==> src/rtl/demux1_2_sequential_if.sv <==
// demux1_2_sequential_if: stream bundle between a 1:2 registered demux and its environment
// Signals:
//   valid_in, data_in[WIDTH]    incoming word and its qualifier
//   mode, selector              steering control (0 = external select, 1 = auto-alternate)
//   data_out0/1[WIDTH]          registered lane data
//   valid_out0/1                per-lane update pulses
//   pair_valid                  both lanes updated together (auto-alternate)
//   lane_drop                   held half-pair discarded by a mode change
// Modports: master drives the inputs and observes the outputs; slave is the demux side.
interface demux1_2_sequential_if #(parameter int WIDTH = 2);
    logic             valid_in;
    logic [WIDTH-1:0] data_in;
    logic             mode;
    logic             selector;
    logic [WIDTH-1:0] data_out0;
    logic [WIDTH-1:0] data_out1;
    logic             valid_out0;
    logic             valid_out1;
    logic             pair_valid;
    logic             lane_drop;
    modport master (
        output valid_in, data_in, mode, selector,
        input  data_out0, data_out1, valid_out0, valid_out1, pair_valid, lane_drop
    );
    modport slave (
        input  valid_in, data_in, mode, selector,
        output data_out0, data_out1, valid_out0, valid_out1, pair_valid, lane_drop
    );
endinterface

==> src/rtl/demux1_2_sequential.sv <==
// demux1_2_sequential: registered 1:2 demux, external-select or auto-alternate pairing
// Ports:
//   clk      rising-edge clock
//   reset_L  synchronous active-low reset
//   bus      demux1_2_sequential_if.slave (inputs valid_in/data_in/mode/selector,
//            outputs data_out0/1, valid_out0/1, pair_valid, lane_drop)
module demux1_2_sequential #(
    parameter int WIDTH = 2
) (
    input  logic                  clk,
    input  logic                  reset_L,
    demux1_2_sequential_if.slave  bus
);
    typedef enum logic {LANE0, LANE1} state_t;
    state_t           state_q, state_d;
    logic [WIDTH-1:0] hold_q, hold_d;
    logic [WIDTH-1:0] out0_q, out0_d, out1_q, out1_d;
    logic             v0_q, v0_d, v1_q, v1_d, pv_q, pv_d, drop_q, drop_d;
    logic             mode_q;
    logic             mode_chg;
    state_t           cur;
    // A mode change restarts pairing; the word at that edge is handled under the new mode.
    assign mode_chg = bus.mode != mode_q;
    assign cur      = mode_chg ? LANE0 : state_q;
    always_comb begin
        state_d = cur;
        hold_d  = hold_q;
        out0_d  = out0_q;
        out1_d  = out1_q;
        v0_d    = 1'b0;
        v1_d    = 1'b0;
        pv_d    = 1'b0;
        drop_d  = mode_chg && state_q == LANE1;
        if (bus.valid_in) begin
            if (!bus.mode) begin
                out0_d = bus.selector ? out0_q : bus.data_in;
                out1_d = bus.selector ? bus.data_in : out1_q;
                v0_d   = !bus.selector;
                v1_d   = bus.selector;
            end else if (cur == LANE0) begin
                hold_d  = bus.data_in;
                state_d = LANE1;
            end else begin
                out0_d  = hold_q;
                out1_d  = bus.data_in;
                v0_d    = 1'b1;
                v1_d    = 1'b1;
                pv_d    = 1'b1;
                state_d = LANE0;
            end
        end
    end
    always_ff @(posedge clk) begin
        if (!reset_L) begin
            state_q <= LANE0;
            hold_q  <= '0;
            out0_q  <= '0;
            out1_q  <= '0;
            v0_q    <= 1'b0;
            v1_q    <= 1'b0;
            pv_q    <= 1'b0;
            drop_q  <= 1'b0;
            mode_q  <= 1'b0;
        end else begin
            state_q <= state_d;
            hold_q  <= hold_d;
            out0_q  <= out0_d;
            out1_q  <= out1_d;
            v0_q    <= v0_d;
            v1_q    <= v1_d;
            pv_q    <= pv_d;
            drop_q  <= drop_d;
            mode_q  <= bus.mode;
        end
    end
    assign bus.data_out0  = out0_q;
    assign bus.data_out1  = out1_q;
    assign bus.valid_out0 = v0_q;
    assign bus.valid_out1 = v1_q;
    assign bus.pair_valid = pv_q;
    assign bus.lane_drop  = drop_q;
endmodule

==> src/flat_wrapper.sv <==
// flat-port wrapper written by rule: the top's interface ports become plain ports
module demux1_2_sequential_flat 
#(
    parameter int WIDTH = 2
)
  (clk, reset_L, bus_valid_in, bus_data_in, bus_mode, bus_selector, bus_data_out0, bus_data_out1, bus_valid_out0, bus_valid_out1, bus_pair_valid, bus_lane_drop);
  demux1_2_sequential_if #(.WIDTH(WIDTH)) bus_i ();
  input  logic clk;
  input  logic reset_L;
  input wire logic [$bits(bus_i.valid_in)-1:0] bus_valid_in;
  input wire logic [$bits(bus_i.data_in)-1:0] bus_data_in;
  input wire logic [$bits(bus_i.mode)-1:0] bus_mode;
  input wire logic [$bits(bus_i.selector)-1:0] bus_selector;
  output wire logic [$bits(bus_i.data_out0)-1:0] bus_data_out0;
  output wire logic [$bits(bus_i.data_out1)-1:0] bus_data_out1;
  output wire logic [$bits(bus_i.valid_out0)-1:0] bus_valid_out0;
  output wire logic [$bits(bus_i.valid_out1)-1:0] bus_valid_out1;
  output wire logic [$bits(bus_i.pair_valid)-1:0] bus_pair_valid;
  output wire logic [$bits(bus_i.lane_drop)-1:0] bus_lane_drop;
  assign bus_i.valid_in = bus_valid_in;
  assign bus_i.data_in = bus_data_in;
  assign bus_i.mode = bus_mode;
  assign bus_i.selector = bus_selector;
  assign bus_data_out0 = bus_i.data_out0;
  assign bus_data_out1 = bus_i.data_out1;
  assign bus_valid_out0 = bus_i.valid_out0;
  assign bus_valid_out1 = bus_i.valid_out1;
  assign bus_pair_valid = bus_i.pair_valid;
  assign bus_lane_drop = bus_i.lane_drop;
  demux1_2_sequential #(.WIDTH(WIDTH)) u_core (.clk(clk), .reset_L(reset_L), .bus(bus_i));
endmodule
==> config.mk <==
export PLATFORM = asap7
export DESIGN_NAME = demux1_2_sequential_flat
export DESIGN_NICKNAME = d
export VERILOG_FILES = /design/src/rtl/demux1_2_sequential_if.sv /design/src/rtl/demux1_2_sequential.sv /design/src/flat_wrapper.sv
export SDC_FILE = /design/constraint.sdc
export NUM_CORES = 1
export LEC_CHECK = 0
export ABC_AREA = 1
export BUFFER_PORTS_ARGS = -buffer_cell BUFx2_ASAP7_75t_R
export CAP_MARGIN = 5
export CORE_MARGIN = 1
export CORE_UTILIZATION = 40
export CORNER = BC
export CTS_BUF_LIST = BUFx8_ASAP7_75t_R
export DETAILED_ROUTE_END_ITERATION = 6
export PLACE_DENSITY = 0.62
export SYNTH_ARGS = -nofsm -noshare
export SYNTH_HDL_FRONTEND = slang
export SYNTH_SLANG_ARGS = --single-unit
==> constraint.sdc <==
# times in ps, capacitances in fF
create_clock -name clk -period 170 [get_ports clk]
set_input_delay 25.5 -clock clk [delete_from_list [all_inputs] [get_ports clk]]
set_output_delay 25.5 -clock clk [all_outputs]
set_load 2 [all_outputs]
==> flow_summary.yaml, run 1 <==
clock_network:
  clk_latency_ps: 32
  clk_pin_slew_worst_paths_ps: 9
  clockRootBuffer: "BUFx8"
  cts_tree: "done"
  cts_buffers: 3
  cts_setup_buffers: 0
  cts_max_level: 1
  cts_resized: 0
  cts_buffer_depth: 2
  postCtsHoldBufs: 0
  cts.sinks: 12
grt:
  grt.total_usage_pct: 3.97
  grt_first_pass_wirelength_um: 235
  grt_max_degree: 10
  grt_pass1_vias: 614
  overflow: 0
critical_path:
  worstSetupStartpoint: "u_core.state_q$_SDFF_PN0_"
  r2r-start: "u_core.state_q$_SDFF_PN0_"
  crit_fanout: 5
  end_kind: "flip-flop"
  critical_path_arrival_ps: 168
  critPathKind: "reg2reg"
  startpoint_type: "flip-flop"
  cp.required_ps: 194
sta:
  hold_viol: 0
  fmax_mhz: 6960
  finalClockSkew_ps: 0.744
  fin_crit_ps: 144
  tns_ps: 0
  slew_headroom_pct: 83.9
  finalMaxSlewViolations: 0
  grt_setup_unrepaired: "no"
  tightest_slew_ps: 51.5
  setup_viol: 0
  min_period_over_period_pct: 84.6
synth:
  yosysTopAreaCell: "DFFHQNx1"
  synth.cell_area_sq_um: 9.68
  synth.distinct_cells: 20
  synthTopCellsByArea: "DFFHQNx1 (36%), OAI21x1 (9.6%), AOI21x1 (8.4%)"
  synth_fa_ha_area_share_pct: 0
  ys_ff_latch: 12
  synth_xor_area_share_pct: 1.66
  syn_area_per_cell_sq_um: 0.127
  syn_inst: 76
  synth_compound_gate_area_share_pct: 19.9
  synth_comb_area_leader: "simple AND/OR/NAND/NOR gates"
  synth_top_area_share_pct: 36.1
  ys_seq_area_share_pct: 36.1
  yosysWarningCount: 1
  synthSimpleGateAreaFrac_pct: 28.8
  syn_nets: 83
die:
  ioPinCount: 15
  rows: 17
  dieArea_sq_um: 47.9
  die_w_um: 6.92
  die_height_um: 6.92
  core_sq_um: 22.3
  start_util_pct: 43.4
route:
  drt-initial-drc-count: 7
  wl_per_cell_um: 1.14
  dr_total_vias: 609
  totalWireLength_um: 141
  drcViolationCount: 0
  final_antenna_net_count: 0
  via_per_inst: 4.91
  firstDrtPassIters: 2
power_and_ir_drop:
  p_leak_nw: 6.79
  peakVddDrop_v: 0.00859
  power_w: 0.000274
  powerDensity_nw_per_um2: 23100
final_layout:
  final_util_pct: 53.1
  num_antenna_cells: 0
  syn_to_final_growth_pct: 22.4
  final_nets: 99
  drive_gt1_share_pct: 30.0
  n_fill_cell: 124
job:
  drv_cap: 0
min_path:
  hp-class: "in2reg"
  hold_start: "reset_L"
place:
  hpwl_um: 124
  gp_congestion: 0.477
  placement.io_buffers: 14
outcome:
  status: "complete, no violations"
-- layer usage --
metal / track usage [%] / up-vias / wire [um]
M7: 0 / - / 0
M4: 1.89 / 11 / 10
M3: 7.54 / 24 / 68
M1: - / 263 / -
M5: 2.63 / 0 / 8
M6: 0 / 0 / 0
M2: 7.50 / 311 / 54
-- worst max-delay path: stages, from the launching register on --
cell and delay (ps):
DFFHQNx1 50, INVx3 16, AOI211x1 31, INVx3 16, NOR2x1 13, NOR2x2 8
-- cells in the mapped netlist --
library cell / n
AND2x2: 2
AND3x1: 3
AND4x1: 1
AOI211x1: 1
AOI21x1: 7
BUFx2: 1
BUFx6f: 2
DFFHQNx1: 12
INVx1: 12
INVx2: 1
INVx3: 2
INVx5: 1
INVx6: 1
NAND2x1: 9
NAND3x1: 4
NOR2x1: 5
NOR2x2: 2
OAI21x1: 8
OR3x1: 1
XNOR2x2: 1
-- path summary, 6_finish.rpt --
path	end	slack, ps	cells after the start
max reg2reg	u_core.hold_q[1]$_SDFFE_PN0P_	26	5
min	u_core.hold_q[0]$_SDFFE_PN0P_	14	3
min reg2reg	u_core.bus.data_out1[1]$_SDFFE_PN0P_	44	3
max	u_core.hold_q[1]$_SDFFE_PN0P_	26	5
-- report_power, final --
part           leakage (nW)  switching (W)  internal, W
combinational          4.37      0.0000285    0.0000145
sequential             1.96     0.00000245     0.000112
clock                 0.457      0.0000362    0.0000797
total                  6.79      0.0000671     0.000207
-- stage by stage --
stage	std cells	cell area [sq um]	hold WS, ps	worst slack (ps)
CTS	124	11.9	14.2	26.3
global route	124	11.9	16.2	20.6
global placement	121	11.3	43.1	25.0
floorplan	76	9.68	32.0	29.6
finish	124	11.9	14.5	26.2
detailed placement	121	11.3	44.0	22.0
-- final cells by class --
cell class / instances / area, sq um / area share, %
multi-input combinational: 44 / 4.87 / 41.1
sequential: 12 / 3.50 / 29.5
timing repair buffer: 14 / 1.02 / 8.61
tap: 34 / 0.991 / 8.36
inverter: 17 / 0.948 / 8.00
clock buffer: 3 / 0.525 / 4.43
-- registers in the layout (all words and copies together) (netlist names) --
register / count
u_core.bus.data_out1: 2
u_core.bus.pair_valid: 1
u_core.bus.valid_out1: 1
u_core.hold_q: 2
u_core.bus.valid_out0: 1
u_core.mode_q: 1
u_core.bus.lane_drop: 1
u_core.state_q: 1
u_core.bus.data_out0: 2
-- cell usage in the layout, fill, tap and decap left out --
cell type   n
INVx1      12
INVx3       2
NOR2x1      5
AOI21x1     7
INVx5       1
BUFx2      14
AOI211x1    1
NAND2x1     9
AND2x2      2
NAND3x1     4
BUFx8       3
INVx2       1
AND4x1      1
DFFHQNx1   12
NOR2x2      2
INVx6       1
XNOR2x2     1
OR3x1       1
AND3x1      3
OAI21x1     8
-- cell families (layout without fill, tap and decap cells) --
group                  count (synthesis)  count (layout)
AO/OA/AOI/OAI                         16              16
XOR/XNOR                               1               1
buffers and inverters                 20              34
flip-flops                            12              12
AND/OR/NAND/NOR                       27              27
Note: power is estimated with default switching activity, not from simulation.
==> run 2: changes to the inputs <==
==> constraint.sdc (replaced) <==
# times in ps, capacitances in fF
create_clock -name clk -period 140 [get_ports clk]
set_input_delay 21 -clock clk [delete_from_list [all_inputs] [get_ports clk]]
set_output_delay 21 -clock clk [all_outputs]
set_load 2 [all_outputs]
==> flow_summary.yaml, run 2 (synthesized netlist as in run 1, its figures left out) <==
sta:
  finalMaxSlewViolations: 0
  fin_crit_ps: 124
  grt_setup_unrepaired: "no"
  slew_headroom_pct: 85.1
  fmax_mhz: 8060
  finalClockSkew_ps: 0.398
  min_period_over_period_pct: 88.6
  setup_viol: 0
  hold_viol: 0
  tns_ps: 0
  tightest_slew_ps: 47.5
  fin_ws_ps: 16.0
min_path:
  hp-class: "in2reg"
die:
  die_height_um: 6.92
  ioPinCount: 15
  dieArea_sq_um: 47.9
  die_w_um: 6.92
  rows: 17
  core_sq_um: 22.3
  start_util_pct: 43.4
clock_network:
  cts_max_level: 1
  cts_buffer_depth: 2
  clk_latency_ps: 32
  cts.sinks: 12
  cts_tree: "done"
  clk_pin_slew_worst_paths_ps: 9
  postCtsHoldBufs: 0
  cts_resized: 0
  cts_buffers: 3
  cts_setup_buffers: 0
  clockRootBuffer: "BUFx8"
critical_path:
  critPathKind: "reg2reg"
  slowest_stage: "DFFHQNx1"
  cp_num_cells: 4
  critical_path_arrival_ps: 146
  critPathCapture: "u_core.state_q$_SDFF_PN0_"
  crit_fanout: 2
  r2r_slack_ps: 16
  end_kind: "flip-flop"
  cpPeakStageDelay_ps: 41
  worstRegToRegCells: 4
  cp.required_ps: 162
  r2r-start: "u_core.mode_q$_SDFF_PN0_"
  crit_chain: "BUFx3, XNOR2x2, OR3x1, AOI21x1"
  crit_family: "flip-flops"
  r2r-end: "u_core.state_q$_SDFF_PN0_"
  worstSetupStartpoint: "u_core.mode_q$_SDFF_PN0_"
  crit_buf_inv: 1
  startpoint_type: "flip-flop"
power_and_ir_drop:
  peakVddDrop_v: 0.00892
  p_int_w: 0.000286
  power_frac_clock_pct: 47.4
  seqPwrFrac_pct: 37.2
  p_sw_w: 0.0000857
  p_leak_nw: 7.35
  pwr-share-comb_pct: 15.4
  powerDensity_nw_per_um2: 29800
  sw_frac_of_total_pct: 23.1
route:
  dr_wl_m4_um: 12
  totalWireLength_um: 141
  via_per_inst: 4.62
  drcViolationCount: 0
  firstDrtPassIters: 2
  dr_total_vias: 601
  drt-m2-wl_um: 61
  drt-initial-drc-count: 2
  wl_per_cell_um: 1.08
  m3_length_um: 58
  final_antenna_net_count: 0
final_layout:
  mostFrequentLayoutCells: "BUFx2 (14), INVx1 (12), DFFHQNx1 (12), NAND2x1 (9), OAI21x1 (8)"
  final_common_cell: "BUFx2"
  n_fill_cell: 133
  final_nets: 104
  num_antenna_cells: 0
  drive_gt1_share_pct: 34.4
  syn_to_final_growth_pct: 28.8
place:
  gp_congestion: 0.472
  place_ws_ps: 12.4
  hpwl_um: 126
  placement.io_buffers: 14
grt:
  grt_max_degree: 9
  grt.total_usage_pct: 4.23
  grt_pass1_vias: 607
  grt_first_pass_wirelength_um: 253
  overflow: 0
job:
  drv_cap: 0
outcome:
  status: "complete, no violations"
run 2: cell count changes in the layout (fill, tap and decap cells not counted), sizes merged:
cell | before | now
BUF | 17 | 23
run 2: power by group through the flow:
stage | logic (W) | registers [W] | clock network [W]
after CTS | 0.0000577 | 0.000138 | 0.000178
after floorplan | 0.0000447 | 0.000142 | 0
after global routing | 0.0000599 | 0.000138 | 0.000184
after detailed placement | 0.0000577 | 0.000142 | 0
after global placement | 0.0000577 | 0.000142 | 0
final | 0.0000570 | 0.000138 | 0.000176
run 2: worst register-to-register path, stage by stage, from the launching register on:
cell and delay [ps]:
DFFHQNx1 41, BUFx3 17, XNOR2x2 26, OR3x1 21, AOI21x1 9
run 2: per-stage QoR:
stage | area [sq um] | instances | power, W | hold slack, ps | util, %
floorplan | 9.68 | 76 | 0.000187 | 27.5 | -
global placement | 11.8 | 126 | 0.000199 | 43.3 | 52.7
detailed placement | 11.8 | 126 | 0.000199 | 43.7 | 52.7
CTS | 12.5 | 130 | 0.000375 | 9.08 | 55.9
global route | 12.5 | 130 | 0.000382 | 10.3 | 55.9
finish | 12.5 | 130 | 0.000372 | 9.45 | 55.9
run 2: per-layer routing:
layer / part of all wire (%) / global-route usage [%]
M2: 43 / 8.93
M3: 41 / 6.89
M4: 8.5 / 2.23
M5: 6.4 / 3.06
M6: 0 / 0
M7: 0 / 0
run 2: layout make-up:
type / instances / area (sq um) / area share, %
repair buffers: 19 / 1.46 / 11.7
inverters: 17 / 0.948 / 7.60
clock buffers: 4 / 0.700 / 5.61
well taps: 34 / 0.991 / 7.95
flip-flops and latches: 12 / 3.50 / 28.1
multi-input cells: 44 / 4.87 / 39.1
run 2: worst min path at each step:
stage	startpoint	to	slack, ps	depth (start not counted)
final	reset_L	u_core.hold_q[0]$_SDFFE_PN0P_	9	3
after global routing	reset_L	u_core.hold_q[0]$_SDFFE_PN0P_	10	3
after CTS	reset_L	u_core.hold_q[0]$_SDFFE_PN0P_	9	3
after detailed placement	u_core.bus.data_out0[0]$_SDFFE_PN0P_	u_core.bus.data_out0[0]$_SDFFE_PN0P_	44	3
after global placement	u_core.bus.data_out1[1]$_SDFFE_PN0P_	u_core.bus.data_out1[1]$_SDFFE_PN0P_	43	3
after floorplan	bus_data_in[0]	u_core.bus.data_out1[0]$_SDFFE_PN0P_	28	2
==> run 3: changes to the inputs <==
--- a/config.mk
+++ b/config.mk
@@ -5,7 +5,6 @@
 export SDC_FILE = /design/constraint.sdc
 export NUM_CORES = 1
 export LEC_CHECK = 0
-export ABC_AREA = 1
 export BUFFER_PORTS_ARGS = -buffer_cell BUFx2_ASAP7_75t_R
 export CAP_MARGIN = 5
 export CORE_MARGIN = 1
@@ -13,7 +12,7 @@
 export CORNER = BC
 export CTS_BUF_LIST = BUFx8_ASAP7_75t_R
 export DETAILED_ROUTE_END_ITERATION = 6
-export PLACE_DENSITY = 0.62
+export PLACE_DENSITY = 0.64
 export SYNTH_ARGS = -nofsm -noshare
 export SYNTH_HDL_FRONTEND = slang
 export SYNTH_SLANG_ARGS = --single-unit
==> flow_summary.yaml, run 3 <==
critical_path:
  crit_buf_inv: 0
  startpoint_type: "flip-flop"
  crit_fanout: 5
  slowest_stage: "DFFHQNx1"
  cpPeakStageDelay_ps: 40
  crit_chain: "NOR2x1, AND2x4, OR3x1, OA211x2"
  crit_family: "simple AND/OR/NAND/NOR gates"
  critical_path_arrival_ps: 157
  critPathKind: "reg2reg"
  end_kind: "flip-flop"
  cp.required_ps: 169
final_layout:
  mostFrequentLayoutCells: "BUFx2 (14), DFFHQNx1 (12), INVx1 (10), OA211x2 (7), AND3x1 (5)"
  drive_gt1_share_pct: 44.9
  num_antenna_cells: 0
  final_nets: 86
  n_fill_cell: 112
  syn_to_final_growth_pct: 32.3
  final_common_cell: "BUFx2"
  stdcell_count: 110
synth:
  synth.cell_area_sq_um: 7.93
  yosysWarningCount: 1
  ys.flop_type: "DFFHQNx1"
  syn_area_per_cell_sq_um: 0.132
  synth.distinct_cells: 18
  ys_seq_area_share_pct: 44.1
  ys_top_cells_by_count: "DFFHQNx1 (12), INVx1 (10), OA211x2 (7), AND3x1 (5), NAND2x1 (4)"
  async_reset_ff_share_pct: 0
  synth_top_area_share_pct: 44.1
  synthTopCellsByArea: "DFFHQNx1 (44%), OA211x2 (10%), AND3x1 (5.5%)"
  ys_ff_latch: 12
  yosysMostFrequentCell: "DFFHQNx1"
  yosysTopAreaCell: "DFFHQNx1"
  syn_nets: 67
  syn_inst: 60
sta:
  tns_ps: 0
  hold_viol: 0
  slew_headroom_pct: 90.3
  grt_setup_unrepaired: "no"
  setup_viol: 0
  min_period_over_period_pct: 91.0
  finalClockSkew_ps: 0.914
  finalMaxSlewViolations: 0
  fin_crit_ps: 127
  tightest_slew_ps: 31.2
  fmax_mhz: 7850
die:
  die_height_um: 6.45
  die_w_um: 6.45
  ioPinCount: 15
  core_sq_um: 18.9
  dieArea_sq_um: 41.6
  rows: 16
  start_util_pct: 42.0
grt:
  grt_pass1_vias: 557
  grt.total_usage_pct: 4.28
  grt_max_degree: 15
  overflow: 0
  grt_first_pass_wirelength_um: 225
place:
  dp_cells: 106
  gp_congestion: 0.479
  placement.io_buffers: 14
  hpwl_um: 96.6
route:
  drt-initial-drc-count: 7
  via_per_inst: 4.99
  firstDrtPassIters: 4
  drcViolationCount: 0
  totalWireLength_um: 126
  final_antenna_net_count: 0
  dr_total_vias: 549
  wl_per_cell_um: 1.15
power_and_ir_drop:
  p_leak_nw: 6.67
  peakVddDrop_v: 0.0108
  powerDensity_nw_per_um2: 34500
clock_network:
  cts_setup_buffers: 0
  cts_tree: "done"
  clk_latency_ps: 32
  cts.sinks: 12
  clk_pin_slew_worst_paths_ps: 9
  clockRootBuffer: "BUFx8"
  cts_max_level: 1
  postCtsHoldBufs: 0
  cts_resized: 0
  cts_buffer_depth: 2
  cts_buffers: 3
job:
  drv_cap: 0
min_path:
  hp-class: "in2reg"
outcome:
  status: "complete, no violations"
==> run 3: routing by layer <==
metal	vias to the layer above	track usage, %	wire [um]
M6	0	0	0
M7	-	0	0
M4	9	2.22	8
M5	0	2.48	6
M2	282	7.66	48
M1	233	-	-
M3	25	8.65	63
==> run 3: path summary, 6_finish.rpt <==
| kind | start | endpoint | slack [ps] | depth (start not counted) |
|---|---|---|---|---|
| max | u_core.mode_q$_SDFF_PN0_ | u_core.bus.data_out1[0]$_SDFFE_PN0P_ | 13 | 4 |
| min | bus_mode | u_core.mode_q$_SDFF_PN0_ | 9 | 2 |
| max reg2reg | u_core.mode_q$_SDFF_PN0_ | u_core.bus.data_out1[0]$_SDFFE_PN0P_ | 13 | 4 |
| min reg2reg | u_core.bus.data_out0[1]$_SDFFE_PN0P_ | u_core.bus.data_out0[1]$_SDFFE_PN0P_ | 53 | 3 |
==> run 3: cell type report <==
| cell class | count | area [sq um] | area share (%) |
|---|---|---|---|
| repair buffers | 17 | 1.28 | 12.2 |
| inverters | 10 | 0.437 | 4.17 |
| flip-flops and latches | 12 | 3.50 | 33.3 |
| multi-input cells | 35 | 3.65 | 34.7 |
| well taps | 32 | 0.933 | 8.89 |
| clock buffers | 4 | 0.700 | 6.67 |
==> run 3: power breakdown <==
| part | total [W] | leakage, nW | switching, W | internal, W |
|---|---|---|---|---|
| logic | 0.0000454 | 4.11 | 0.0000219 | 0.0000235 |
| registers | 0.000141 | 1.96 | 0.00000315 | 0.000138 |
| clock network | 0.000176 | 0.609 | 0.0000479 | 0.000129 |
| total | 0.000363 | 6.67 | 0.0000729 | 0.000290 |
==> run 3: through the flow <==
step / instance area [sq um] / setup WS [ps] / power [W] / hold slack, ps / util, %
2_1_floorplan: 7.93 / 1.51 / 0.000178 / 32.1 / -
3_3_place_gp: 9.80 / 9.30 / 0.000189 / 43.6 / 51.9
3_5_place_dp: 9.80 / 8.90 / 0.000189 / 43.6 / 51.9
4_1_cts: 10.5 / 13.4 / 0.000364 / 9.13 / 55.6
5_1_grt: 10.5 / 10.4 / 0.000371 / 9.34 / 55.6
6_report: 10.5 / 12.5 / 0.000363 / 9.06 / 55.6
==> run 3: worst register-to-register path: stages, from the launching register on <==
cell      delay [ps]
DFFHQNx1          40
NOR2x1            18
AND2x4            20
OR3x1             21
OA211x2           25
==> run 3: kinds of logic after synthesis <==
logic type	Yosys count	share of synthesized area [%]
simple gates	20	24.4
compound gates	14	19.5
buf+inv	13	9.93
flops	12	44.1
xor+xnor	1	2.02
